**config.mk**
```make
export PLATFORM = asap7
export DESIGN_NAME = sam_stream_source_flat
export DESIGN_NICKNAME = d
export VERILOG_FILES = /design/src/rtl/sam_stream_source_if.sv /design/src/rtl/sam_stream_source.sv /design/src/flat_wrapper.sv
export SDC_FILE = /design/constraint.sdc
export NUM_CORES = 1
export LEC_CHECK = 0
export BUFFER_PORTS_ARGS = -buffer_cell BUFx3_ASAP7_75t_R
export CAP_MARGIN = 10
export CORE_AREA = 1 1 13.7 23.3
export CORNER = TC
export CTS_BUF_LIST = BUFx2_ASAP7_75t_R
export CTS_CLUSTER_DIAMETER = 40
export DETAILED_ROUTE_END_ITERATION = 12
export DIE_AREA = 0 0 14.7 24.3
export MAX_ROUTING_LAYER = M5
export PLACE_DENSITY = 0.78
export SETUP_SLACK_MARGIN = 2.0
export SLEW_MARGIN = 20
export SYNTH_ARGS = -nofsm -noshare
export SYNTH_HDL_FRONTEND = slang
export SYNTH_SLANG_ARGS = --single-unit
```
**constraint.sdc**
```tcl
# times in ps, capacitances in fF
create_clock -name clk -period 570 [get_ports clk]
set_input_delay 114 -clock clk [delete_from_list [all_inputs] [get_ports clk]]
set_output_delay 114 -clock clk [all_outputs]
set_load 1 [all_outputs]
```
**src/rtl/sam_stream_source_if.sv**
```systemverilog
// Stream link from the frame source to the SAM input path.
// A beat moves on any rising edge where out_valid && out_ready are both high.
interface sam_stream_source_if #(
    parameter int DATA_W = 32
);
    logic [DATA_W-1:0] out_data;
    logic              out_valid;
    logic              out_ready;
    logic              out_last;

    modport master (
        output out_data,
        output out_valid,
        output out_last,
        input  out_ready
    );

    modport slave (
        input  out_data,
        input  out_valid,
        input  out_last,
        output out_ready
    );
endinterface

```
**src/rtl/sam_stream_source.sv**
```systemverilog
// Arithmetic-sequence AXI-Stream frame generator for bring-up and loopback runs.
// Emits num_frames frames of frame_len words (seed + k*step), with optional idle gaps, then pulses done.
module sam_stream_source #(
    parameter int DATA_W = 32,
    parameter int LEN_W  = 16,
    parameter int GAP_W  = 8
) (
    input  logic                clk,
    input  logic                rst,
    input  logic                start_i,
    input  logic [LEN_W-1:0]    frame_len_i,
    input  logic [LEN_W-1:0]    num_frames_i,
    input  logic [DATA_W-1:0]   seed_i,
    input  logic [DATA_W-1:0]   step_i,
    input  logic [GAP_W-1:0]    gap_i,
    sam_stream_source_if.master out_if,
    output logic                busy_o,
    output logic                done_o,
    output logic [LEN_W-1:0]    frames_sent_o,
    output logic [1:0]          state_o
);
    // Stream handshake: out_valid/out_data/out_last are registered and held until the
    // cycle where out_ready is also high; out_valid never depends on out_ready.
    typedef enum logic [1:0] {
        IDLE = 2'd0,
        SEND = 2'd1,
        GAP  = 2'd2
    } state_t;

    state_t             state_q;
    logic [LEN_W-1:0]   len_q;
    logic [LEN_W-1:0]   frames_q;
    logic [DATA_W-1:0]  step_q;
    logic [GAP_W-1:0]   gap_q;
    logic [DATA_W-1:0]  data_q;
    logic [LEN_W-1:0]   beat_q;
    logic [GAP_W-1:0]   gap_cnt_q;
    logic [LEN_W-1:0]   frames_sent_q;
    logic               valid_q;
    logic               last_q;
    logic               busy_q;
    logic               done_q;

    logic [DATA_W-1:0]  data_d;
    logic [LEN_W-1:0]   beat_d;
    logic [LEN_W-1:0]   frames_sent_d;
    logic               single_d;

    always_comb begin
        data_d        = data_q + step_q;
        beat_d        = beat_q + LEN_W'(1);
        frames_sent_d = frames_sent_q + LEN_W'(1);
        single_d      = (len_q == LEN_W'(1));
    end

    always_ff @(posedge clk) begin
        if (rst) begin
            state_q       <= IDLE;
            len_q         <= '0;
            frames_q      <= '0;
            step_q        <= '0;
            gap_q         <= '0;
            data_q        <= '0;
            beat_q        <= '0;
            gap_cnt_q     <= '0;
            frames_sent_q <= '0;
            valid_q       <= 1'b0;
            last_q        <= 1'b0;
            busy_q        <= 1'b0;
            done_q        <= 1'b0;
        end else begin
            done_q <= 1'b0;
            case (state_q)
                IDLE: begin
                    if (start_i) begin
                        frames_sent_q <= '0;
                        if (frame_len_i != '0 && num_frames_i != '0) begin
                            len_q    <= frame_len_i;
                            frames_q <= num_frames_i;
                            step_q   <= step_i;
                            gap_q    <= gap_i;
                            data_q   <= seed_i;
                            beat_q   <= '0;
                            valid_q  <= 1'b1;
                            last_q   <= (frame_len_i == LEN_W'(1));
                            busy_q   <= 1'b1;
                            state_q  <= SEND;
                        end else begin
                            done_q <= 1'b1;
                        end
                    end
                end
                SEND: begin
                    if (valid_q && out_if.out_ready) begin
                        // Word index runs across frames, so data simply keeps stepping.
                        data_q <= data_d;
                        if (last_q) begin
                            frames_sent_q <= frames_sent_d;
                            beat_q        <= '0;
                            if (frames_sent_d == frames_q) begin
                                valid_q <= 1'b0;
                                last_q  <= 1'b0;
                                busy_q  <= 1'b0;
                                done_q  <= 1'b1;
                                state_q <= IDLE;
                            end else if (gap_q == '0) begin
                                last_q <= single_d;
                            end else begin
                                valid_q   <= 1'b0;
                                last_q    <= 1'b0;
                                gap_cnt_q <= gap_q;
                                state_q   <= GAP;
                            end
                        end else begin
                            beat_q <= beat_d;
                            last_q <= (beat_d == len_q - LEN_W'(1));
                        end
                    end
                end
                GAP: begin
                    // Valid rises on the cycle after the counter's final idle cycle.
                    gap_cnt_q <= gap_cnt_q - GAP_W'(1);
                    if (gap_cnt_q == GAP_W'(1)) begin
                        valid_q <= 1'b1;
                        last_q  <= single_d;
                        state_q <= SEND;
                    end
                end
                default: state_q <= IDLE;
            endcase
        end
    end

    assign out_if.out_data  = data_q;
    assign out_if.out_valid = valid_q;
    assign out_if.out_last  = last_q;
    assign busy_o           = busy_q;
    assign done_o           = done_q;
    assign frames_sent_o    = frames_sent_q;
    assign state_o          = state_q;
endmodule

```
**src/flat_wrapper.sv**
```systemverilog
// flat-port wrapper written by rule: the top's interface ports become plain ports
module sam_stream_source_flat 
#(
    parameter int DATA_W = 32,
    parameter int LEN_W  = 16,
    parameter int GAP_W  = 8
)
  (clk, rst, start_i, frame_len_i, num_frames_i, seed_i, step_i, gap_i, busy_o, done_o, frames_sent_o, state_o, out_if_out_data, out_if_out_valid, out_if_out_last, out_if_out_ready);
  sam_stream_source_if #(.DATA_W(DATA_W)) out_if_i ();
  input  logic clk;
  input  logic rst;
  input  logic start_i;
  input  logic [LEN_W-1:0] frame_len_i;
  input  logic [LEN_W-1:0] num_frames_i;
  input  logic [DATA_W-1:0] seed_i;
  input  logic [DATA_W-1:0] step_i;
  input  logic [GAP_W-1:0] gap_i;
  output logic busy_o;
  output logic done_o;
  output logic [LEN_W-1:0] frames_sent_o;
  output logic [1:0] state_o;
  output wire logic [$bits(out_if_i.out_data)-1:0] out_if_out_data;
  output wire logic [$bits(out_if_i.out_valid)-1:0] out_if_out_valid;
  output wire logic [$bits(out_if_i.out_last)-1:0] out_if_out_last;
  input wire logic [$bits(out_if_i.out_ready)-1:0] out_if_out_ready;
  assign out_if_out_data = out_if_i.out_data;
  assign out_if_out_valid = out_if_i.out_valid;
  assign out_if_out_last = out_if_i.out_last;
  assign out_if_i.out_ready = out_if_out_ready;
  sam_stream_source #(.DATA_W(DATA_W), .LEN_W(LEN_W), .GAP_W(GAP_W)) u_core (.clk(clk), .rst(rst), .start_i(start_i), .frame_len_i(frame_len_i), .num_frames_i(num_frames_i), .seed_i(seed_i), .step_i(step_i), .gap_i(gap_i), .out_if(out_if_i), .busy_o(busy_o), .done_o(done_o), .frames_sent_o(frames_sent_o), .state_o(state_o));
endmodule
```
## After elaboration in Yosys (flattened, before gate mapping)

Cells that the tools add are included.

| word-level totals | value |
|---|---|
| input port bits | 108 |
| word-level logic and storage cells | 103 |
| flip-flop bits (word level) | 150 |
| output and inout bits | 54 |

| operators by class | value |
|---|---|
| mux-type cells | 52 |
| $add $sub $neg | 5 |
| reduce and logical (&&, ||, !) cells | 17 |
| equality and inequality tests | 16 |

Operators by type and width:

| operator | count |
|---|---|
| $mux W16 | 7 |
| $mux W32 | 3 |
| $pmux W16 S2 | 2 |
| $pmux W32 S2 | 1 |
| $add A16 B1 Y16 const B | 2 |
| $add A32 B32 Y32 | 1 |
| $eq A16 B1 Y1 const B | 2 |
| $eq A16 B16 Y1 | 2 |
| $mux W8 | 4 |
| $reduce_bool A16 Y1 | 2 |
| $mux W1 | 22 |
| $pmux W8 S2 | 1 |
| $sub A16 B1 Y16 const B | 1 |
| $mux W2 | 7 |
| $reduce_and A6 Y1 | 2 |
| $ne A2 B1 Y1 const B | 5 |
| $reduce_and A5 Y1 | 2 |
| $eq A8 B1 Y1 const B | 1 |
| $logic_not A8 Y1 | 1 |
| $reduce_and A4 Y1 | 2 |
| $sub A8 B1 Y8 const B | 1 |
| $reduce_and A7 Y1 | 1 |
| $ne A2 B2 Y1 const B | 3 |
| $pmux W1 S3 | 2 |
| 10 further kinds | 13 |

## Depth between registers and ports, before layout

Gate-level depths: netlist of run 1.

| logic depth | value |
|---|---|
| depth after elaboration | 6 |
| gate-level depth with buffers | 12 |
| gate-level depth less buffers | 11 |

## Worst setup path before layout of run 1

OpenSTA, ideal clock, no wires.

| timing path | value |
|---|---|
| path type | input-to-reg |
| start | in frame_len_i[6] |
| end | reg u_core.frames_q[10] |
| buffers on the path | 3 |
| arrival | 454.5 ps |
| path slack | 95.4 ps |
| data required time | 549.9 ps |
| stages on the path | 10 |
| library setup time | 20.1 ps |
| cell sequence | OR4x1 OR5x1 OA33x2 OA21x2 INVx1 OR2x2 BUFx2 BUFx2 BUFx2 OA211x2 |

| between the ends | value |
|---|---|
| word-level cells in the longest chain between the ends | 3 |

RTL lines:

| element | RTL line | text |
|---|---|---|
| start: declaration | flat_wrapper.sv:13 | `input logic [LEN_W-1:0] frame_len_i;` |
| $reduce_bool A16 Y1 | sam_stream_source.sv:77 | `if (frame_len_i != '0 && num_frames_i != '0) begin` |
| $logic_and A1 B1 Y1 | sam_stream_source.sv:77 |  |
| $reduce_and A3 Y1 (no source line) | - |  |
| end signal: assignment | sam_stream_source.sv:79 | `frames_q <= num_frames_i;` |
| end: declaration | sam_stream_source.sv:32 | `logic [LEN_W-1:0] frames_q;` |

No other way between the ends.
A chain may end at the register's enable or synchronous reset.

## Final worst setup path of run 1

| timing path | value |
|---|---|
| start | reg u_core.frames_sent_q[1] (netlist: u_core.frames_sent_o[1]) |
| end | reg u_core.gap_cnt_q[1] |

| between the ends | value |
|---|---|
| word-level cells in the longest chain between the ends | 4 |

RTL lines:

| element | RTL line | text |
|---|---|---|
| start: declaration | sam_stream_source.sv:38 | `logic [LEN_W-1:0] frames_sent_q;` |
| start signal: assignment | sam_stream_source.sv:98 | `frames_sent_q <= frames_sent_d;` |
| $add A16 B1 Y16 | sam_stream_source.sv:52 | `frames_sent_d = frames_sent_q + LEN_W'(1);` |
| $eq A16 B16 Y1 | sam_stream_source.sv:100 | `if (frames_sent_d == frames_q) begin` |
| $ne A2 B2 Y1 (no source line) | - |  |
| $reduce_and A5 Y1 (no source line) | - |  |
| end signal: assignment | sam_stream_source.sv:111 | `gap_cnt_q <= gap_q;` |
| end signal: assignment | sam_stream_source.sv:122 | `gap_cnt_q <= gap_cnt_q - GAP_W'(1);` |
| end: declaration | sam_stream_source.sv:37 | `logic [GAP_W-1:0] gap_cnt_q;` |

No other way between the ends.

==> results of run 1 <==
[final cells by class]
class                      count  area share [%]
sequential                   150            25.9
timing repair buffer         179            9.43
multi-input combinational    857            57.5
inverter                     114            2.97
clock buffer                  19           0.822
tap                          164            2.84
clock inverter                12           0.484
[cells in the final DEF (no fill, tap or decap), types with 16 or more instances in the layout]
cell type | Yosys | final
AND2x2 | 38 | 38
AND3x1 | 30 | 30
AND4x1 | 16 | 16
AO21x1 | 49 | 49
AO221x1 | 17 | 17
AOI21x1 | 43 | 43
BUFx2 | 61 | 19
BUFx3 | 5 | 175
DFFHQNx1 | 150 | 150
INVx1 | 114 | 113
MAJx2 | 27 | 27
NAND2x1 | 138 | 138
NOR2x1 | 32 | 32
OA211x2 | 92 | 92
OA21x2 | 59 | 59
OAI21x1 | 17 | 17
OR2x2 | 34 | 34
OR3x1 | 50 | 50
OR4x1 | 20 | 20
XNOR2x2 | 66 | 66
XOR2x2 | 54 | 54
[per-stage QoR]
| step | hold slack (ps) | power [uW] |
|---|---|---|
| 6_report | 47.3 | 1470 |
| 5_1_grt | 33.3 | 1510 |
| 4_1_cts | 41.5 | 1470 |
| 3_5_place_dp | 65.7 | 1320 |
| 3_3_place_gp | 64.4 | 1320 |
| 2_1_floorplan | 62.0 | 1210 |
[how the worst max path moves through the flow]
stage	from	end	cells past startpoint
2_1_floorplan	frame_len_i[6]	u_core.frames_q[10]$_SDFFE_PP0P_	10
3_3_place_gp	frame_len_i[6]	u_core.out_if.out_data[6]$_SDFFE_PP0P_	10
3_5_place_dp	frame_len_i[10]	u_core.out_if.out_data[6]$_SDFFE_PP0P_	10
4_1_cts	u_core.frames_sent_o[1]$_SDFFE_PP0P_	u_core.gap_cnt_q[1]$_SDFFE_PP0P_	10
5_1_grt	u_core.frames_sent_o[1]$_SDFFE_PP0P_	u_core.gap_cnt_q[1]$_SDFFE_PP0P_	10
6_report	u_core.frames_sent_o[1]$_SDFFE_PP0P_	u_core.gap_cnt_q[1]$_SDFFE_PP0P_	10
[flip-flops by register name, indices dropped and copies added, names as in the netlist, 2 cells and up]
name	flops
u_core.frames_sent_o	16
u_core.out_if.out_data	32
u_core.beat_q	16
u_core.gap_q	8
u_core.gap_cnt_q	8
u_core.step_q	32
u_core.frames_q	16
u_core.state_o	2
u_core.len_q	16
[power groups by stage]
stage / Combinational, uW / Clock, uW / Sequential, uW
floorplan: 685 / 0 / 521
global placement: 765 / 0 / 552
detailed placement: 771 / 0 / 552
CTS: 773 / 157 / 537
global route: 805 / 166 / 543
finish: 774 / 155 / 536
[routing by layer]
layer	share of wire, %	GRT usage, %	wire length (um)	vias to the layer above
M7	0	-	0	-
M6	0	-	0	0
M5	2.8	3.18	96	0
M4	8.8	3.46	304	84
M3	56	27.8	1940	579
M2	33	22.2	1130	5992
M1	-	-	-	4404
[cells by family (layout without fill, tap and decap cells)]
family,after synthesis,count (layout),synth area share (%)
simple gates,385,385,23.4
fa+ha+maj,28,28,2.48
flops,150,150,29.0
compound gates,322,322,25.4
buf+inv,182,324,6.74
xor+xnor,122,122,13.0
[critical path, delay by kind of cell, from the launching register on]
| family | cells | cell delay (ps) |
|---|---|---|
| buffers and inverters | 1 | 35 |
| and+or+nand+nor | 4 | 235 |
| xor gates and xnor gates | 1 | 17 |
| DFF | 1 | 82 |
| AOI/OAI and AO/OA | 4 | 112 |
==> out/summary.txt, run 1 <==
final cell count without fillers - 1495
Resized Gates After CTS - 0
Setup TNS - 0 ps
Startpoint Class - flip-flop
final-report hold violation count - 0
DRT Wirelength - 3.47 mm
syn_nets - 1298
Setup violations, final - 0
pin count of the biggest net entering global routing - 71
global-route wire length before repair - 5.30 mm
fin crit period - 503 ps
reg-to-reg startpoint - u_core.frames_sent_o[1]$_SDFFE_PP0P_
Register Area - 43.7 sq um
Final ANT Viol Nets - 0
Die Wd - 14.7 um
Pre-Repair DR Iteration Count - 4
fin crit share - 88.3%
Via density - 7.40
Die ar. - 357 sq um
power density cells - 8690 mW/mm^2
cell taking the most area after synthesis - DFFHQNx1
clk sink count - 150
vias in the first global route - 10514
Ports - 162
Total Routing Usage GR - 15.4%
dpl ws - 73.6 ps
clock power share - 10.6%
outcome - completed
Final Max Slew Viols - 0
average routed wire per standard cell - 2.32 um
Gate power share - 52.8%
Worst EP required - 642 ps
cell area after layout - 169 sq um
DP Wirelength - 2.68 mm
synth warn - 1
flop2flop setup slack - 67 ps
critical path type - reg2reg
critical path's largest stage delay - 82 ps
n_diodes - 0
Initial Util - 53.9%
Slew HR - 42.4%
Post-Route Utilization - 60.3%
layout overhead on the synthesized area - 11.7%
Setup WS post-layout - 66.7 ps
TritonCTS Buffers - 17
DR iter-0 viols - 242
Slew @ Worst Pin - 184 ps
worst-path cell with the longest stage delay - DFFHQNx1
post-synthesis cell type count - 42
sequential group share of total power - 36.6%
Synth top area share - 29.0%
most frequent cell after synthesis - DFFHQNx1
RSZ-0062 raised after global routing - false
Mapped Area - 151 sq um
internal power - 891 uW
Fillers - 1557
Cells after Synth - 1189
Synth area leaders - DFFHQNx1 (29%), NAND2x1 (8.0%), OA211x2 (7.1%)
Clock Latency Late Sink - 90 ps
layout cell share with drive strength beyond 1 - 44.9%
Die Ht - 24.3 um
Mean Syn Cell Area - 0.127 sq um
Max FO, Critical Path - 9
Seq/Total Area, Yosys - 29.0%
Switching Fraction - 39.2%
Clock Skews - 8.05 ps
postcts setup bufs - 0
Primary FF master, synth - DFFHQNx1
Reg clk slew, reported paths - 42 ps
CTS tree - done
R2R depth - 10
total core area - 280 sq um
Hold Startpoint - step_i[13]
Pleak - 0.149 uW
worst IR drop on VDD - 2.29 mV
Commonest cells post-synth - DFFHQNx1 (150), NAND2x1 (138), INVx1 (114)
r2r endpoint - u_core.gap_cnt_q[1]$_SDFFE_PP0P_
arrival time worst endpoint - 575 ps
Cell Rows - 82
gr ovfl total - 0
number of synthesized register bits - 150
sink of the worst hold path - u_core.step_q[13]$_SDFFE_PP0P_
clk buf depth - 2
Cells after DPL - 1464
Critical Path Most Common Cell - AOI21x1
hold_buf cts - 0
Hold Path Stages - 2
Multi-input gate area - 96.9 sq um
crit path cell chain - OR5x1 > OR4x2 > OR3x1 > XNOR2x1 > AND5x1 > AO221x1 > BUFx6f > AOI21x1 > AO21x1 > AOI21x1
fin nets - 1428
# DRC - 0
RePlAce Congestion - 0.638
P_sw - 574 uW
H-tree Lvls - 4
async set-or-reset flop fraction in the synthesized netlist - 0%
Fmax - 1.99 GHz
IO Port Bufs - 161
CTS root buffer - BUFx2
area post-placement - 166 sq um
vias - 11059
HP Class - in2reg
# Max-Cap Violations - 0
crit end category - flip-flop
Note: power is estimated with default switching activity, not from simulation.
==> run 2: changes to the inputs <==
clock period = 650 ps   (was 570 ps; I/O delays follow)
==> out/summary.txt, run 2 (synthesized netlist as in run 1, its figures left out) <==
sequential group share of total power - 36.4%
Final Max Slew Viols - 0
RePlAce Congestion - 0.638
total core area - 280 sq um
Cell Rows - 82
CTS root buffer - BUFx2
Setup TNS - 0 ps
Gate power share - 52.5%
Hold Path Stages - 2
# Max-Cap Violations - 0
Pre-Repair DR Iteration Count - 4
gr ovfl total - 0
P_sw - 508 uW
Resized Gates After CTS - 0
crit end category - flip-flop
dpl ws - 128 ps
hold_buf cts - 0
Total Routing Usage GR - 15.4%
power density cells - 7670 mW/mm^2
Ports - 162
r2r endpoint - u_core.gap_cnt_q[0]$_SDFFE_PP0P_
WL M4 - 294 um
layout cell share with drive strength beyond 1 - 44.5%
Slew @ Worst Pin - 187 ps
clk sink count - 150
Die Ht - 24.3 um
Setup WS post-layout - 128 ps
Hold Startpoint - step_i[7]
Fillers - 1498
area post-placement - 166 sq um
Switching Fraction - 39.5%
clk buf depth - 2
worst IR drop on VDD - 2.69 mV
Setup violations, final - 0
Slew HR - 41.7%
Die Wd - 14.7 um
Clock Skews - 9.03 ps
fin crit period - 522 ps
layout overhead on the synthesized area - 11.3%
IO Port Bufs - 161
CTS tree - done
Final ANT Viol Nets - 0
internal power - 780 uW
vias in the first global route - 10539
Startpoint Class - flip-flop
clock power share - 11.1%
most frequent cells in the layout - BUFx3 (168), DFFHQNx1 (150), NAND2x1 (138)
Max FO, Critical Path - 16
global-route wire length before repair - 5.33 mm
Die ar. - 357 sq um
# DRC - 0
Fmax - 1.91 GHz
Pleak - 0.148 uW
cell area after layout - 168 sq um
DRT Wirelength - 3.47 mm
H-tree Lvls - 4
Post-Route Utilization - 60.0%
pin count of the biggest net entering global routing - 76
postcts setup bufs - 0
sink of the worst hold path - u_core.step_q[7]$_SDFFE_PP0P_
Worst EP required - 722 ps
Cells after DPL - 1456
RSZ-0062 raised after global routing - false
critical path type - reg2reg
final-report hold violation count - 0
DP Wirelength - 2.63 mm
wl on M2 - 1.16 mm
average routed wire per standard cell - 2.34 um
WL M3 - 1.92 mm
R2R depth - 9
outcome - completed
reg-to-reg startpoint - u_core.frames_sent_o[3]$_SDFFE_PP0P_
DR iter-0 viols - 276
fin crit share - 80.4%
highest metal layer with signal wires - M5
flop2flop setup slack - 128 ps
arrival time worst endpoint - 594 ps
Reg clk slew, reported paths - 45 ps
Initial Util - 53.9%
Via density - 7.49
most common cell after layout, fill and taps aside - BUFx3
TritonCTS Buffers - 17
final cell count without fillers - 1487
vias - 11133
n_diodes - 0
HP Class - in2reg
fin nets - 1420
Clock Latency Late Sink - 90 ps
## run 2: worst max-delay path by stage
stage / from / cells after the start / to
5_1_grt: u_core.frames_sent_o[3]$_SDFFE_PP0P_ / 9 / u_core.gap_cnt_q[0]$_SDFFE_PP0P_
4_1_cts: u_core.frames_sent_o[3]$_SDFFE_PP0P_ / 9 / u_core.gap_cnt_q[0]$_SDFFE_PP0P_
6_report: u_core.frames_sent_o[3]$_SDFFE_PP0P_ / 9 / u_core.gap_cnt_q[0]$_SDFFE_PP0P_
3_3_place_gp: frame_len_i[6] / 10 / u_core.out_if.out_data[6]$_SDFFE_PP0P_
3_5_place_dp: frame_len_i[6] / 10 / u_core.out_if.out_data[6]$_SDFFE_PP0P_
2_1_floorplan: frame_len_i[6] / 10 / u_core.frames_q[10]$_SDFFE_PP0P_
## run 2: power by group through the flow
stage / Combinational [uW] / Sequential [uW] / Clock [uW]
after floorplan: 600 / 457 / 0
after global placement: 669 / 482 / 0
after detailed placement: 674 / 482 / 0
after CTS: 676 / 469 / 144
after global routing: 706 / 474 / 152
final: 677 / 469 / 143
## run 2: per-layer routing
| metal | vias to the layer above | track usage [%] |
|---|---|---|
| M4 | 74 | 3.15 |
| M3 | 591 | 27.4 |
| M2 | 6079 | 23.1 |
| M7 | - | - |
| M6 | 0 | - |
| M5 | 0 | 3.13 |
| M1 | 4389 | - |
## run 2: final cells by class
cell class	count	area [sq um]	area share, %
repair buffers	171	15.1	9.01
clock buffers	18	1.31	0.781
flip-flops and latches	150	43.7	26.0
clock inverters	13	1.04	0.616
well taps	164	4.78	2.85
multi-input cells	857	96.9	57.7
inverters	114	5.00	2.98
## run 2: stage by stage
| stage | total power (uW) | hold slack, ps |
|---|---|---|
| floorplan | 1060 | 62.0 |
| global placement | 1150 | 64.4 |
| detailed placement | 1160 | 65.1 |
| CTS | 1290 | 57.4 |
| global route | 1330 | 49.0 |
| finish | 1290 | 62.1 |
## run 2: worst max-delay path: stages (launching register included)
cell	delay [ps]
DFFHQNx1	85
OR5x1	77
OR4x2	66
OR3x1	44
XNOR2x1	25
AND5x1	33
AO221x1	80
OR3x1	42
OA211x2	41
NOR2x2	10
==> run 3: changes to the inputs <==
CORE_AREA = 1 1 13.8 23.5   (was 1 1 13.7 23.3)
DIE_AREA = 0 0 14.8 24.5   (was 0 0 14.7 24.3)
PLACE_DENSITY = 0.8   (was 0.78)
clock period = 465 ps   (was 650 ps; I/O delays follow)
==> out/summary.txt, run 3 (synthesized netlist as in run 1, its figures left out) <==
DRT Wirelength - 3.47 mm
CTS tree - done
IO Port Bufs - 161
most common cell after layout, fill and taps aside - BUFx3
Total Routing Usage GR - 15.2%
Pre-Repair DR Iteration Count - 4
layout cell share with drive strength beyond 1 - 45.5%
Ports - 162
outcome - completed
crit path cell chain - OR5x1 > OR4x2 > BUFx3 > OR3x1 > AOI221x1 > AND5x1 > AO221x1 > BUFx6f > NAND2x1 > OA211x2 > NOR2x2
Via density - 7.40
area post-placement - 169 sq um
H-tree Lvls - 4
wl on M2 - 1.12 mm
Reg clk slew, reported paths - 43 ps
Slew @ Worst Pin - 188 ps
Cell Rows - 83
fin crit share - 94.9%
Pleak - 0.154 uW
HP Class - in2reg
hold_buf cts - 0
Final Max Slew Viols - 0
WL M3 - 1.92 mm
clk buf depth - 2
WL M4 - 306 um
Slew HR - 41.2%
TritonCTS Buffers - 17
power density cells - 10700 mW/mm^2
Max FO, Critical Path - 16
Clock Latency Late Sink - 91 ps
RePlAce Congestion - 0.632
Final ANT Viol Nets - 0
final-report hold violation count - 0
critical path type - reg2reg
DP Wirelength - 2.65 mm
total core area - 286 sq um
# DRC - 0
layout overhead on the synthesized area - 13.3%
worst-path cell with the longest stage delay - OR5x1
Die Ht - 24.5 um
# Max-Cap Violations - 0
Resized Gates After CTS - 0
Die Wd - 14.8 um
Clock Skews - 9.14 ps
DR iter-0 viols - 233
Initial Util - 52.8%
cell area after layout - 171 sq um
average routed wire per standard cell - 2.29 um
vias in the first global route - 10808
Worst EP required - 538 ps
fin nets - 1443
RSZ-0062 raised after global routing - false
worst IR drop on VDD - 3.00 mV
Fmax - 2.27 GHz
CTS root buffer - BUFx2
crit end category - flip-flop
Setup violations, final - 0
Setup TNS - 0 ps
most frequent cells in the layout - BUFx3 (186), DFFHQNx1 (150), NAND2x1 (138)
global-route wire length before repair - 5.28 mm
n_diodes - 0
arrival time worst endpoint - 514 ps
fin crit period - 441 ps
gr ovfl total - 0
Die ar. - 363 sq um
pin count of the biggest net entering global routing - 104
postcts setup bufs - 0
clk sink count - 150
critical path's largest stage delay - 73 ps
vias - 11194
Startpoint Class - flip-flop
run 3: worst max-delay path, delay by kind of cell (launching register included):
| kind | cells | cell delay [ps] |
|---|---|---|
| AND/OR/NAND/NOR | 6 | 219 |
| AO/OA/AOI/OAI | 3 | 87 |
| flip-flops | 1 | 62 |
| buffers and inverters | 2 | 52 |
run 3: path summary, 6_finish.rpt:
kind | start | end | slack, ps | depth (start not counted)
setup / recovery | u_core.frames_sent_o[4]$_SDFFE_PP0P_ | u_core.gap_cnt_q[0]$_SDFFE_PP0P_ | 24 | 11
hold / removal | rst | u_core.out_if.out_data[17]$_SDFFE_PP0P_ | 24 | 2
setup reg to reg | u_core.frames_sent_o[4]$_SDFFE_PP0P_ | u_core.gap_cnt_q[0]$_SDFFE_PP0P_ | 24 | 11
hold reg to reg | u_core.busy_o$_SDFFE_PP0P_ | u_core.busy_o$_SDFFE_PP0P_ | 65 | 2
run 3: metal layers:
metal  track usage, %  share of wire, %
M6                  -                 0
M5               3.64               3.6
M3               27.1                55
M7                  -                 0
M2               22.0                32
M4               3.28               8.8
run 3: layout make-up:
class	instances	area [sq um]
repair buffers	194	18.0
well taps	166	4.84
clock buffers	20	1.46
multi-input cells	857	96.9
flip-flops and latches	150	43.7
fillers	1526	115
inverters	114	5.00
clock inverters	12	0.977
run 3: per-stage QoR:
step,util (%),power (uW),hold slack (ps),setup slack [ps],cells
2_1_floorplan,-,1480,62.0,10.5,1189
3_3_place_gp,59.0,1640,65.0,29.5,1481
3_5_place_dp,59.0,1640,66.2,20.6,1481
4_1_cts,59.9,1830,17.0,25.7,1513
5_1_grt,59.9,1890,10.6,10.0,1513
6_report,59.9,1830,24.1,23.7,1513
run 3: where the power goes:
part	switching [uW]	leakage (uW)	internal, uW
Sequential	125	0.0336	529
Combinational	442	0.118	533
Clock	148	0.00246	54.6
